--- config.mk ---
export PLATFORM = ihp-sg13g2
export DESIGN_NAME = gold_ring_noc
export DESIGN_NICKNAME = d
export VERILOG_FILES = /design/src/rtl/gold_ring_noc.sv
export SDC_FILE = /design/constraint.sdc
export NUM_CORES = 1
export LEC_CHECK = 0
export BUFFER_PORTS_ARGS = -buffer_cell sg13g2_buf_2
export CAP_MARGIN = 40
export CORE_MARGIN = 20
export CORE_UTILIZATION = 45
export CTS_CLUSTER_SIZE = 8
export DETAILED_ROUTE_END_ITERATION = 10
export PLACE_DENSITY_LB_ADDON = 0.08
export SYNTH_ARGS = -nofsm -noshare
export SYNTH_HDL_FRONTEND = slang
export SYNTH_SLANG_ARGS = --single-unit
--- constraint.sdc ---
create_clock -name clk -period 1.8 [get_ports clk]
set_input_delay 0.09 -clock clk [delete_from_list [all_inputs] [get_ports clk]]
set_output_delay 0.09 -clock clk [all_outputs]
set_load 0.02 [all_outputs]
--- src/rtl/gold_ring_noc.sv ---
// Four-node bidirectional ring NoC: per-node CW-in, CCW-in and PE-in single-entry
// buffers, hop-count routing, registered PE-out with ready/valid handshake.
module gold_ring_noc (
  input  logic        clk,
  input  logic        reset,
  input  logic        node0_pesi,
  input  logic [63:0] node0_pedi,
  output logic        node0_peri,
  output logic        node0_peso,
  output logic [63:0] node0_pedo,
  input  logic        node0_pero,
  output logic        node0_polarity,
  input  logic        node1_pesi,
  input  logic [63:0] node1_pedi,
  output logic        node1_peri,
  output logic        node1_peso,
  output logic [63:0] node1_pedo,
  input  logic        node1_pero,
  output logic        node1_polarity,
  input  logic        node2_pesi,
  input  logic [63:0] node2_pedi,
  output logic        node2_peri,
  output logic        node2_peso,
  output logic [63:0] node2_pedo,
  input  logic        node2_pero,
  output logic        node2_polarity,
  input  logic        node3_pesi,
  input  logic [63:0] node3_pedi,
  output logic        node3_peri,
  output logic        node3_peso,
  output logic [63:0] node3_pedo,
  input  logic        node3_pero,
  output logic        node3_polarity
);

  localparam int unsigned N = 4;
  localparam int unsigned W = 64;

  logic [N-1:0] pesi, pero, peri;
  logic [W-1:0] pedi [N];

  logic [N-1:0] cw_v, ccw_v, pe_v, po_v;
  logic [W-1:0] cw_d [N];
  logic [W-1:0] ccw_d [N];
  logic [W-1:0] pe_d [N];
  logic [W-1:0] po_d [N];
  logic         pol;

  logic [N-1:0] cw_ej, cw_fw, ccw_ej, ccw_fw, pe_ej, pe_wcw, pe_wccw, po_ok;
  logic [N-1:0] cw_ej_go, ccw_ej_go, pe_ej_go, cw_leave, ccw_leave;
  logic [N-1:0] cw_fw_go, ccw_fw_go, cw_free, ccw_free, pe_cw_go, pe_ccw_go, pe_leave;

  function automatic logic hop_zero(input logic [W-1:0] p);
    return p[55:48] == 8'd0;
  endfunction

  function automatic logic [W-1:0] dec_hop(input logic [W-1:0] p);
    logic [W-1:0] r;
    r = p;
    r[55:48] = p[55:48] - 8'd1;
    return r;
  endfunction

  assign pesi = {node3_pesi, node2_pesi, node1_pesi, node0_pesi};
  assign pero = {node3_pero, node2_pero, node1_pero, node0_pero};
  assign pedi[0] = node0_pedi;
  assign pedi[1] = node1_pedi;
  assign pedi[2] = node2_pedi;
  assign pedi[3] = node3_pedi;

  // Routing and arbitration; link readiness resolved by walking each ring
  // direction so that a fully occupied ring can rotate without a comb loop.
  always_comb begin : p_route
    logic [1:0] m;
    logic       res;
    m = '0;
    res = 1'b0;
    cw_ej = '0; cw_fw = '0; ccw_ej = '0; ccw_fw = '0;
    pe_ej = '0; pe_wcw = '0; pe_wccw = '0; po_ok = '0;
    cw_ej_go = '0; ccw_ej_go = '0; pe_ej_go = '0;
    cw_leave = '0; ccw_leave = '0; cw_fw_go = '0; ccw_fw_go = '0;
    cw_free = '0; ccw_free = '0; pe_cw_go = '0; pe_ccw_go = '0;
    pe_leave = '0; peri = '0;
    for (int i = 0; i < int'(N); i++) begin
      cw_ej[i]   = cw_v[i] && hop_zero(cw_d[i]);
      cw_fw[i]   = cw_v[i] && !hop_zero(cw_d[i]);
      ccw_ej[i]  = ccw_v[i] && hop_zero(ccw_d[i]);
      ccw_fw[i]  = ccw_v[i] && !hop_zero(ccw_d[i]);
      pe_ej[i]   = pe_v[i] && hop_zero(pe_d[i]);
      pe_wcw[i]  = pe_v[i] && !hop_zero(pe_d[i]) && !pe_d[i][62];
      pe_wccw[i] = pe_v[i] && !hop_zero(pe_d[i]) && pe_d[i][62];
      po_ok[i]   = !po_v[i] || pero[i];
      cw_ej_go[i]  = cw_ej[i] && po_ok[i];
      ccw_ej_go[i] = ccw_ej[i] && po_ok[i] && !cw_ej[i];
      pe_ej_go[i]  = pe_ej[i] && po_ok[i] && !cw_ej[i] && !ccw_ej[i];
    end
    for (int j = 0; j < int'(N); j++) begin
      res = 1'b1;
      for (int k = int'(N) - 1; k >= 0; k--) begin
        m = 2'(j + k);
        res = cw_fw[m] ? (!cw_v[2'(m + 2'd1)] || res) : cw_ej_go[m];
      end
      cw_leave[j] = res;
      res = 1'b1;
      for (int k = int'(N) - 1; k >= 0; k--) begin
        m = 2'(j - k);
        res = ccw_fw[m] ? (!ccw_v[2'(m - 2'd1)] || res) : ccw_ej_go[m];
      end
      ccw_leave[j] = res;
    end
    for (int i = 0; i < int'(N); i++) begin
      cw_fw_go[i]  = cw_fw[i] && cw_leave[i];
      ccw_fw_go[i] = ccw_fw[i] && ccw_leave[i];
      cw_free[i]   = !cw_v[i] || cw_leave[i];
      ccw_free[i]  = !ccw_v[i] || ccw_leave[i];
    end
    for (int i = 0; i < int'(N); i++) begin
      pe_cw_go[i]  = pe_wcw[i] && !cw_fw[i] && cw_free[2'(i + 1)];
      pe_ccw_go[i] = pe_wccw[i] && !ccw_fw[i] && ccw_free[2'(i - 1)];
      pe_leave[i]  = pe_ej_go[i] || pe_cw_go[i] || pe_ccw_go[i];
      peri[i]      = !pe_v[i] || pe_leave[i];
    end
  end

  // Buffer, PE-out and polarity state update.
  always_ff @(posedge clk) begin
    if (reset) begin
      cw_v  <= '0;
      ccw_v <= '0;
      pe_v  <= '0;
      po_v  <= '0;
      pol   <= 1'b0;
      for (int i = 0; i < int'(N); i++) begin
        cw_d[i]  <= '0;
        ccw_d[i] <= '0;
        pe_d[i]  <= '0;
        po_d[i]  <= '0;
      end
    end else begin
      pol <= ~pol;
      for (int i = 0; i < int'(N); i++) begin
        if (cw_fw_go[2'(i - 1)]) begin
          cw_v[i] <= 1'b1;
          cw_d[i] <= dec_hop(cw_d[2'(i - 1)]);
        end else if (pe_cw_go[2'(i - 1)]) begin
          cw_v[i] <= 1'b1;
          cw_d[i] <= dec_hop(pe_d[2'(i - 1)]);
        end else if (cw_leave[i]) begin
          cw_v[i] <= 1'b0;
        end
        if (ccw_fw_go[2'(i + 1)]) begin
          ccw_v[i] <= 1'b1;
          ccw_d[i] <= dec_hop(ccw_d[2'(i + 1)]);
        end else if (pe_ccw_go[2'(i + 1)]) begin
          ccw_v[i] <= 1'b1;
          ccw_d[i] <= dec_hop(pe_d[2'(i + 1)]);
        end else if (ccw_leave[i]) begin
          ccw_v[i] <= 1'b0;
        end
        if (pesi[i] && peri[i]) begin
          pe_v[i] <= 1'b1;
          pe_d[i] <= pedi[i];
        end else if (pe_leave[i]) begin
          pe_v[i] <= 1'b0;
        end
        if (cw_ej_go[i]) begin
          po_v[i] <= 1'b1;
          po_d[i] <= cw_d[i];
        end else if (ccw_ej_go[i]) begin
          po_v[i] <= 1'b1;
          po_d[i] <= ccw_d[i];
        end else if (pe_ej_go[i]) begin
          po_v[i] <= 1'b1;
          po_d[i] <= pe_d[i];
        end else if (pero[i]) begin
          po_v[i] <= 1'b0;
        end
      end
    end
  end

  assign node0_peri = peri[0];
  assign node1_peri = peri[1];
  assign node2_peri = peri[2];
  assign node3_peri = peri[3];
  assign node0_peso = po_v[0];
  assign node1_peso = po_v[1];
  assign node2_peso = po_v[2];
  assign node3_peso = po_v[3];
  assign node0_pedo = po_d[0];
  assign node1_pedo = po_d[1];
  assign node2_pedo = po_d[2];
  assign node3_pedo = po_d[3];
  assign node0_polarity = pol;
  assign node1_polarity = pol;
  assign node2_polarity = pol;
  assign node3_polarity = pol;

endmodule

==> metrics.txt, run 1 <==
# TYPE chip_impl_metric gauge
chip_impl_metric{name="die_h",unit="um"} 424
chip_impl_metric{name="drt-wirelength-per-cell",unit="um"} 29.6
chip_impl_metric{name="first_pass_iters",unit=""} 4
chip_impl_metric{name="synth_warnings",unit=""} 1
chip_impl_metric{name="power-per-cell-area",unit="nW/um^2"} 516
chip_impl_info{name="run_status",value="finished, violations left"} 1
chip_impl_info{name="worst_path_max_delay_cell",value="sg13g2_and3_1"} 1
chip_impl_metric{name="layout_worst_path_cycle_share",unit=""} 0.949
chip_impl_metric{name="hpwl",unit="mm"} 128
chip_impl_metric{name="max-cap-violations",unit=""} 0
chip_impl_metric{name="reg2reg_slack",unit="ps"} 90
chip_impl_metric{name="max_slew.worst_pin.slew",unit="ps"} 369
chip_impl_metric{name="worst_case_clock_skew",unit="ps"} 9.65
chip_impl_metric{name="numCtsBuffers",unit=""} 114
chip_impl_metric{name="final.fill_count",unit=""} 7634
chip_impl_info{name="tritoncts",value="built"} 1
chip_impl_metric{name="grt_pass1_wl",unit="mm"} 235
chip_impl_metric{name="pin_count_of_the_biggest_net_entering_global_routing",unit=""} 17
chip_impl_metric{name="drt-metal2-wl",unit="mm"} 83.0
chip_impl_metric{name="cts.reportedPaths.clkPinSlew",unit="ps"} 30
chip_impl_metric{name="htree_num_levels",unit=""} 4
chip_impl_metric{name="ys_seq_area_frac",unit=""} 0.569
chip_impl_metric{name="pins_over_their_fanout_limit",unit=""} 1
chip_impl_info{name="most_area_consuming_cells_after_synthesis",value="sg13g2_dfrbpq_1 57%, sg13g2_mux2_1 9.8%, sg13g2_nand2_1 6.5%"} 1
chip_impl_info{name="synth-main-ff-cell",value="sg13g2_dfrbpq_1"} 1
chip_impl_metric{name="antennaDiodeCount",unit=""} 0
chip_impl_metric{name="postRouteAntennaNets",unit=""} 0
chip_impl_metric{name="cp_peak_stage_delay",unit="ps"} 290
chip_impl_metric{name="final-max-slew-violation-count",unit=""} 0
chip_impl_metric{name="detail_route.iter0.violations",unit=""} 1216
chip_impl_info{name="hold_path.class",value="in -> reg"} 1
chip_impl_metric{name="vias_in_the_first_global_route",unit=""} 30700
chip_impl_metric{name="ratio_of_cells_with_drive_above_1_in_the_final_layout",unit=""} 0.157
chip_impl_metric{name="place_congestion",unit=""} 0.537
chip_impl_metric{name="fmaxAchievable",unit="MHz"} 586
chip_impl_metric{name="syn_std_cell_area",unit="sq um"} 66500
chip_impl_metric{name="synthesis.area_per_instance",unit="sq um"} 18.5
chip_impl_metric{name="detail_route.drc_violations",unit=""} 0
chip_impl_metric{name="die_boundary_width",unit="um"} 424
chip_impl_metric{name="postSynthRegisterBits",unit=""} 773
chip_impl_metric{name="row_count",unit=""} 101
chip_impl_metric{name="clk-insertion-delay-late",unit="ps"} 360
chip_impl_info{name="category_of_the_worst_setup_path_capture_point",value="register"} 1
chip_impl_metric{name="report.final.hold_viol_count",unit=""} 0
chip_impl_metric{name="io_buffers",unit=""} 525
chip_impl_metric{name="critical_path_buf_inv_count",unit=""} 3
chip_impl_metric{name="layout-area-overhead-vs-synth",unit="%"} 31.9
chip_impl_info{name="synth_top_area_cell",value="sg13g2_dfrbpq_1"} 1
chip_impl_metric{name="io_pins",unit=""} 534
chip_impl_metric{name="design.core.area",unit="sq um"} 147000
chip_impl_metric{name="total_die_area",unit="sq um"} 180000
chip_impl_info{name="timing_worst_setup_path_type",value="reg -> reg"} 1
chip_impl_metric{name="synth.distinct_cells",unit=""} 37
chip_impl_metric{name="vias_per_std_cell",unit=""} 5.25
chip_impl_info{name="cts-root-buf",value="sg13g2_buf_16"} 1
chip_impl_metric{name="leakage_power_total",unit="nW"} 4250
chip_impl_info{name="critPathLaunchType",value="register"} 1
chip_impl_metric{name="effective_utilization_at_floorplan",unit=""} 0.454
chip_impl_metric{name="cts_num_sinks",unit=""} 773
chip_impl_metric{name="layout_min_cycle_time",unit="ps"} 1710
chip_impl_metric{name="critical_path_required",unit="ps"} 2040
chip_impl_metric{name="setup_violations",unit=""} 0
chip_impl_metric{name="crit_path_max_fanout",unit=""} 8
chip_impl_metric{name="worst_ir_drop_vdd",unit="uV"} 18700
chip_impl_metric{name="final_core_util",unit=""} 0.598
chip_impl_metric{name="worst_ep_arrival_time",unit="ps"} 1940
chip_impl_info{name="critical_path_s_top_delay_family",value="simple AND/OR/NAND/NOR gates"} 1
chip_impl_metric{name="netlist_instances",unit=""} 3589
chip_impl_metric{name="post-synth-top-area-fraction",unit=""} 0.569
chip_impl_metric{name="groute.usage.overall",unit=""} 0.114
chip_impl_metric{name="dr_total_vias",unit=""} 28700
chip_impl_metric{name="total_power",unit="mW"} 45.3
chip_impl_info{name="critical_path.cell_chain",value="or4_1 > nor4_2 > buf_1 > nand2_1 > and3_1 > buf_1 > buf_1 > nand2_1 > a21oi_1"} 1
chip_impl_metric{name="gr-total-overflow",unit=""} 0
chip_impl_metric{name="tapCellCount",unit=""} 0
chip_impl_info{name="timing.critical_path.mode_cell",value="sg13g2_buf_1"} 1
chip_impl_metric{name="antenna_found_initial",unit=""} 0
chip_impl_metric{name="routed_wl",unit="mm"} 162
chip_impl_metric{name="metal4_length",unit="mm"} 2.35
chip_impl_metric{name="ctsLongestPathBuffers",unit=""} 3
chip_impl_metric{name="finalNetCount",unit=""} 5725
chip_impl_info{name="rsz0062_at_grt",value="yes"} 1
chip_impl_info{name="failed_checks",value="fanout limit"} 1
chip_impl_metric{name="slew_headroom",unit=""} 0.853
chip_impl_metric{name="metal3RoutedLength",unit="mm"} 76.8
-- tightest hold or removal path, stage by stage --
cell	delay [ps]
sg13g2_buf_2	80
sg13g2_nor2_1	90
sg13g2_nor2_1	80
sg13g2_a21oi_1	60
-- worst paths after layout --
kind,from,end,cells after the start
hold reg to reg,po_d[1][54],po_d[1][54],1
setup reg to reg,ccw_d[3][53],ccw_d[3][58],9
hold / removal,node3_pero,po_v[3],4
setup / recovery,ccw_d[3][53],ccw_d[3][58],9
-- cell usage in the layout (no fill, tap or decap), drive strengths merged --
cell type	synthesis	layout
inv	67	67
and4	1	1
nor3	98	98
xor2	1	1
buf	306	1149
or4	6	6
a22oi	56	56
nand3	6	6
and2	71	71
xnor2	4	4
nand2b	12	12
tiehi	1	773
or3	2	2
tielo	1	8
a21oi	322	322
dfrbpq	773	773
a221oi	1	1
nor2b	301	301
a21o	5	5
or2	5	5
mux2	358	358
nand4	6	6
nand2	602	602
dlygate4sd3	0	262
and3	10	10
nor2	382	382
o21ai	180	180
nor4	12	12
-- where the power goes --
| group | switching [mW] | internal [mW] |
|---|---|---|
| registers | 0.445 | 24.5 |
| clock network | 5.34 | 10.4 |
| logic | 2.40 | 2.14 |
-- through the flow --
stage	setup TNS, ps	hold WS [ps]	cells	setup WS [ps]	instance area, sq um
after floorplan	0	193	4368	341	72200
after global placement	0	260	5065	39.1	77400
after detailed placement	0	264	5065	52.2	77400
after CTS	0	7.53	5459	1.80	87500
after global routing	-113	47.3	5473	-27.9	87700
final	0	83.4	5473	92.4	87700
-- cell type report --
| class | instances | area (sq um) | area share |
|---|---|---|---|
| timing repair buffer | 1281 | 13700 | 0.156 |
| inverter | 67 | 365 | 0.00416 |
| clock buffer | 130 | 5880 | 0.0670 |
| multi-input combinational | 2441 | 24200 | 0.276 |
| tie | 781 | 5670 | 0.0646 |
| sequential | 773 | 37900 | 0.432 |
-- flip-flops by register name, indices dropped and copies added (netlist names) --
| register | count |
|---|---|
| cw_v | 2 |
| po_v | 4 |
| cw_d | 128 |
| ccw_d | 128 |
| pe_v | 4 |
| ccw_v | 2 |
| node0_polarity | 1 |
| pe_d | 256 |
| po_d | 248 |
-- synthesized netlist by cell type, types with 10 or more instances --
| cell | count |
|---|---|
| sg13g2_nor3_1 | 69 |
| sg13g2_buf_4 | 54 |
| sg13g2_buf_8 | 41 |
| sg13g2_a22oi_1 | 56 |
| sg13g2_nor3_2 | 29 |
| sg13g2_nand2_1 | 599 |
| sg13g2_and3_1 | 10 |
| sg13g2_nand2b_1 | 12 |
| sg13g2_a21oi_1 | 318 |
| sg13g2_buf_2 | 74 |
| sg13g2_and2_1 | 70 |
| sg13g2_buf_16 | 17 |
| sg13g2_nor2b_1 | 301 |
| sg13g2_mux2_1 | 358 |
| sg13g2_o21ai_1 | 180 |
| sg13g2_buf_1 | 120 |
| sg13g2_inv_1 | 67 |
| sg13g2_nor2_1 | 380 |
| sg13g2_dfrbpq_1 | 773 |
-- repair_timing --
| action | 4_1_cts | 5_1_grt |
|---|---|---|
| setup endpoints to repair | 1 | 240 |
| resized for setup | 0 | 22 |
| pin swaps | 2 | 12 |
| setup buffers | 2 | 15 |
| hold buffers | 262 | 0 |
| hold endpoints to repair | 262 | 0 |
-- cell families after synthesis --
logic type                synth area share
AOI/OAI and AO/OA                   0.0791
xor gates and xnor gates           0.00109
buffers and inverters               0.0666
DFF                                  0.569
muxes                               0.0977
other                             0.000218
and+or+nand+nor                      0.186
-- routing by layer --
layer / vias up / part of all wire / track usage
Metal5: - / 0.000025 / 0
Metal4: 2 / 0.014 / 0.00162
Metal3: 278 / 0.47 / 0.197
Metal2: 13000 / 0.51 / 0.264
Metal1: 15500 / - / -
Power figures use the tool's default switching activity.
==> run 2, diff against run 1 <==
--- a/config.mk
+++ b/config.mk
@@ -12,6 +12,7 @@
 export CTS_CLUSTER_SIZE = 8
 export DETAILED_ROUTE_END_ITERATION = 10
 export PLACE_DENSITY_LB_ADDON = 0.08
+export SETUP_SLACK_MARGIN = 0.15
 export SYNTH_ARGS = -nofsm -noshare
 export SYNTH_HDL_FRONTEND = slang
 export SYNTH_SLANG_ARGS = --single-unit
==> run 2 against run 1 <==
The flow still finishes with violations (fanout limit); critical path depth grew 3; clock-buffer cell count is the same; flip-flop and latch count is the same; clock skew grew 0.74 ps; via count grew 0.78%; critical path type unchanged; largest cell class unchanged; highest routed layer unchanged.
==> metrics.txt, run 2 (synthesis gave the netlist of run 1 again) <==
# TYPE chip_impl_metric gauge
chip_impl_metric{name="routed_wl",unit="mm"} 163
chip_impl_metric{name="largest_register_ff_count",unit=""} 256
chip_impl_info{name="max_flop_register",value="pe_d"} 1
chip_impl_metric{name="clk-insertion-delay-late",unit="ps"} 360
chip_impl_metric{name="fmaxAchievable",unit="MHz"} 604
chip_impl_metric{name="worst_ir_drop_vdd",unit="uV"} 29300
chip_impl_info{name="hold-path-endpoint",value="po_v[2]"} 1
chip_impl_info{name="critPathLaunchType",value="register"} 1
chip_impl_metric{name="critical_path_required",unit="ps"} 2040
chip_impl_metric{name="final-max-slew-violation-count",unit=""} 0
chip_impl_metric{name="detail_route.iter0.violations",unit=""} 1266
chip_impl_info{name="worst_r2r_startpoint",value="ccw_d[3][53]"} 1
chip_impl_metric{name="postRouteAntennaNets",unit=""} 0
chip_impl_metric{name="layout-area-overhead-vs-synth",unit="%"} 34.3
chip_impl_metric{name="final_critical_path_setup_slack",unit="ps"} 145
chip_impl_metric{name="ratio_of_cells_with_drive_above_1_in_the_final_layout",unit=""} 0.179
chip_impl_metric{name="finalInstanceArea",unit="sq um"} 89300
chip_impl_metric{name="die_h",unit="um"} 424
chip_impl_metric{name="ctsLongestPathBuffers",unit=""} 3
chip_impl_metric{name="tapCellCount",unit=""} 0
chip_impl_metric{name="antennaDiodeCount",unit=""} 0
chip_impl_info{name="timing_worst_setup_path_type",value="reg -> reg"} 1
chip_impl_metric{name="drt-wirelength-per-cell",unit="um"} 29.5
chip_impl_info{name="reg.largest.list",value="pe_d: 256 flops, po_d: 248 flops"} 1
chip_impl_metric{name="first_pass_iters",unit=""} 5
chip_impl_metric{name="timing.setup.tns",unit="ps"} 0
chip_impl_metric{name="layout_worst_path_cycle_share",unit=""} 0.919
chip_impl_metric{name="row_count",unit=""} 101
chip_impl_info{name="rsz0062_at_grt",value="yes"} 1
chip_impl_metric{name="worst_case_clock_skew",unit="ps"} 10.4
chip_impl_info{name="worst_path_max_delay_cell",value="sg13g2_or4_1"} 1
chip_impl_metric{name="leakage_power_total",unit="nW"} 4190
chip_impl_metric{name="report.final.hold_viol_count",unit=""} 0
chip_impl_info{name="tritoncts",value="built"} 1
chip_impl_metric{name="r2r_cells",unit=""} 12
chip_impl_metric{name="place_congestion",unit=""} 0.537
chip_impl_metric{name="antenna_found_initial",unit=""} 0
chip_impl_info{name="failed_checks",value="fanout limit"} 1
chip_impl_info{name="regToRegEndpoint",value="ccw_d[0][55]"} 1
chip_impl_metric{name="pre_cts_ws",unit="ps"} 52.2
chip_impl_metric{name="die_boundary_width",unit="um"} 424
chip_impl_metric{name="holdPathStages",unit=""} 4
chip_impl_metric{name="groute.usage.overall",unit=""} 0.114
chip_impl_info{name="critical_path.cell_chain",value="or4_1 > nor4_2 > nand4_1 > buf_2 > buf_1 > buf_1 > buf_1 > and2_2 > buf_8 > buf_4 > nor2_1 > nor3_1"} 1
chip_impl_metric{name="dr_total_vias",unit=""} 28900
chip_impl_metric{name="cp_peak_stage_delay",unit="ps"} 230
chip_impl_metric{name="hpwl",unit="mm"} 128
chip_impl_metric{name="design.core.area",unit="sq um"} 147000
chip_impl_metric{name="vias_per_std_cell",unit=""} 5.24
chip_impl_metric{name="max-cap-violations",unit=""} 0
chip_impl_metric{name="placed_cell_area",unit="sq um"} 77400
chip_impl_metric{name="pin_count_of_the_biggest_net_entering_global_routing",unit=""} 17
chip_impl_metric{name="finalNetCount",unit=""} 5771
chip_impl_metric{name="final.fill_count",unit=""} 7543
chip_impl_info{name="mostFrequentLayoutCells",value="773 x sg13g2_tiehi, 765 x sg13g2_dfrbpq_1, 602 x sg13g2_buf_2, 573 x sg13g2_nand2_1, 368 x sg13g2_nor2_1"} 1
chip_impl_metric{name="cts.reportedPaths.clkPinSlew",unit="ps"} 30
chip_impl_info{name="timing.critical_path.mode_cell",value="sg13g2_buf_1"} 1
chip_impl_metric{name="vias_in_the_first_global_route",unit=""} 30800
chip_impl_metric{name="max_slew.worst_pin.slew",unit="ps"} 358
chip_impl_info{name="run_status",value="finished, violations left"} 1
chip_impl_metric{name="pins_over_their_fanout_limit",unit=""} 1
chip_impl_metric{name="effective_utilization_at_floorplan",unit=""} 0.454
chip_impl_info{name="layout_commonest_cell",value="sg13g2_tiehi"} 1
chip_impl_metric{name="gr-total-overflow",unit=""} 0
chip_impl_metric{name="reg2reg_slack",unit="ps"} 150
chip_impl_info{name="hold_path.class",value="in -> reg"} 1
chip_impl_metric{name="worst_ep_arrival_time",unit="ps"} 1890
chip_impl_metric{name="htree_num_levels",unit=""} 4
chip_impl_info{name="category_of_the_worst_setup_path_capture_point",value="register"} 1
chip_impl_metric{name="setup_violations",unit=""} 0
chip_impl_metric{name="io_buffers",unit=""} 525
chip_impl_metric{name="io_pins",unit=""} 534
chip_impl_metric{name="power-per-cell-area",unit="nW/um^2"} 510
chip_impl_metric{name="crit_path_max_fanout",unit=""} 7
chip_impl_metric{name="total_die_area",unit="sq um"} 180000
chip_impl_metric{name="numCtsBuffers",unit=""} 114
chip_impl_metric{name="layout_min_cycle_time",unit="ps"} 1650
chip_impl_metric{name="cts_num_sinks",unit=""} 773
chip_impl_info{name="cts-root-buf",value="sg13g2_buf_16"} 1
chip_impl_metric{name="detail_route.drc_violations",unit=""} 0
chip_impl_metric{name="grt_pass1_wl",unit="mm"} 235
chip_impl_info{name="worstHoldStart",value="node2_pero"} 1
chip_impl_metric{name="slew_headroom",unit=""} 0.857
[run 2: cell types whose count changed in the layout (fill, tap and decap cells not counted), moves of 7 or more]
cell / change
sg13g2_buf_8: +19
sg13g2_nor2_2: +12
sg13g2_nor2_1: -12
sg13g2_dfrbpq_1: -7
sg13g2_buf_16: +13
sg13g2_a21oi_2: +23
sg13g2_nand2_2: +25
sg13g2_a21oi_1: -23
sg13g2_buf_4: +13
sg13g2_dfrbpq_2: +7
sg13g2_nand2_1: -25
[run 2: how the worst max path moves through the flow]
stage                 startpoint      endpoint  slack [ps]  depth (start not counted)
floorplan           ccw_d[0][48]   pe_d[1][10]         340                         12
global placement    ccw_d[0][48]   po_d[0][20]          40                          8
detailed placement   pe_d[0][52]   po_d[0][14]          50                          8
CTS                  cw_d[1][53]    node0_peri         110                          8
global route        ccw_d[3][53]  ccw_d[0][13]          40                         12
finish              ccw_d[3][53]  ccw_d[0][55]         150                         12
[run 2: power breakdown]
part | internal (mW) | switching (mW) | total [mW]
logic | 2.32 | 2.45 | 4.77
clock network | 10.4 | 5.33 | 15.8
registers | 24.5 | 0.450 | 25.0
[run 2: through the flow]
stage | util | cells | hold WS (ps) | power, mW
2_1_floorplan | - | 4368 | 193 | 27.9
3_3_place_gp | 0.528 | 5065 | 260 | 29.3
3_5_place_dp | 0.528 | 5065 | 264 | 29.3
4_1_cts | 0.598 | 5471 | 7.86 | 45.4
5_1_grt | 0.609 | 5519 | 14.4 | 46.7
6_report | 0.609 | 5519 | 54.8 | 45.5
[run 2: cell type report]
cell class,count,area (sq um),area share
clock buffers,130,5880,0.0658
inverters,67,365,0.00408
multi-input cells,2441,24600,0.275
flip-flops and latches,773,37900,0.424
tie cells,781,5670,0.0635
repair buffers,1327,15000,0.167
[run 2: timing repair]
action	in CTS	in global routing
hold buffers	262	0
pin swaps	14	47
endpoints found under the setup margin	291	597
gates resized for setup	22	200
setup buffers	14	48
hold endpoints to repair	262	0
[run 2: routing by layer]
layer	wire length [um]	up-vias	global-route usage
Metal5	7	-	0
Metal4	2610	2	0.00162
Metal3	77000	297	0.197
Metal2	83400	13100	0.265
Metal1	-	15500	-
[run 2: worst max-delay path: cells and delay by family, from the launching register on]
family,cells,cell delay (ps)
flip-flops,1,180
buffers and inverters,6,550
AND/OR/NAND/NOR,6,820
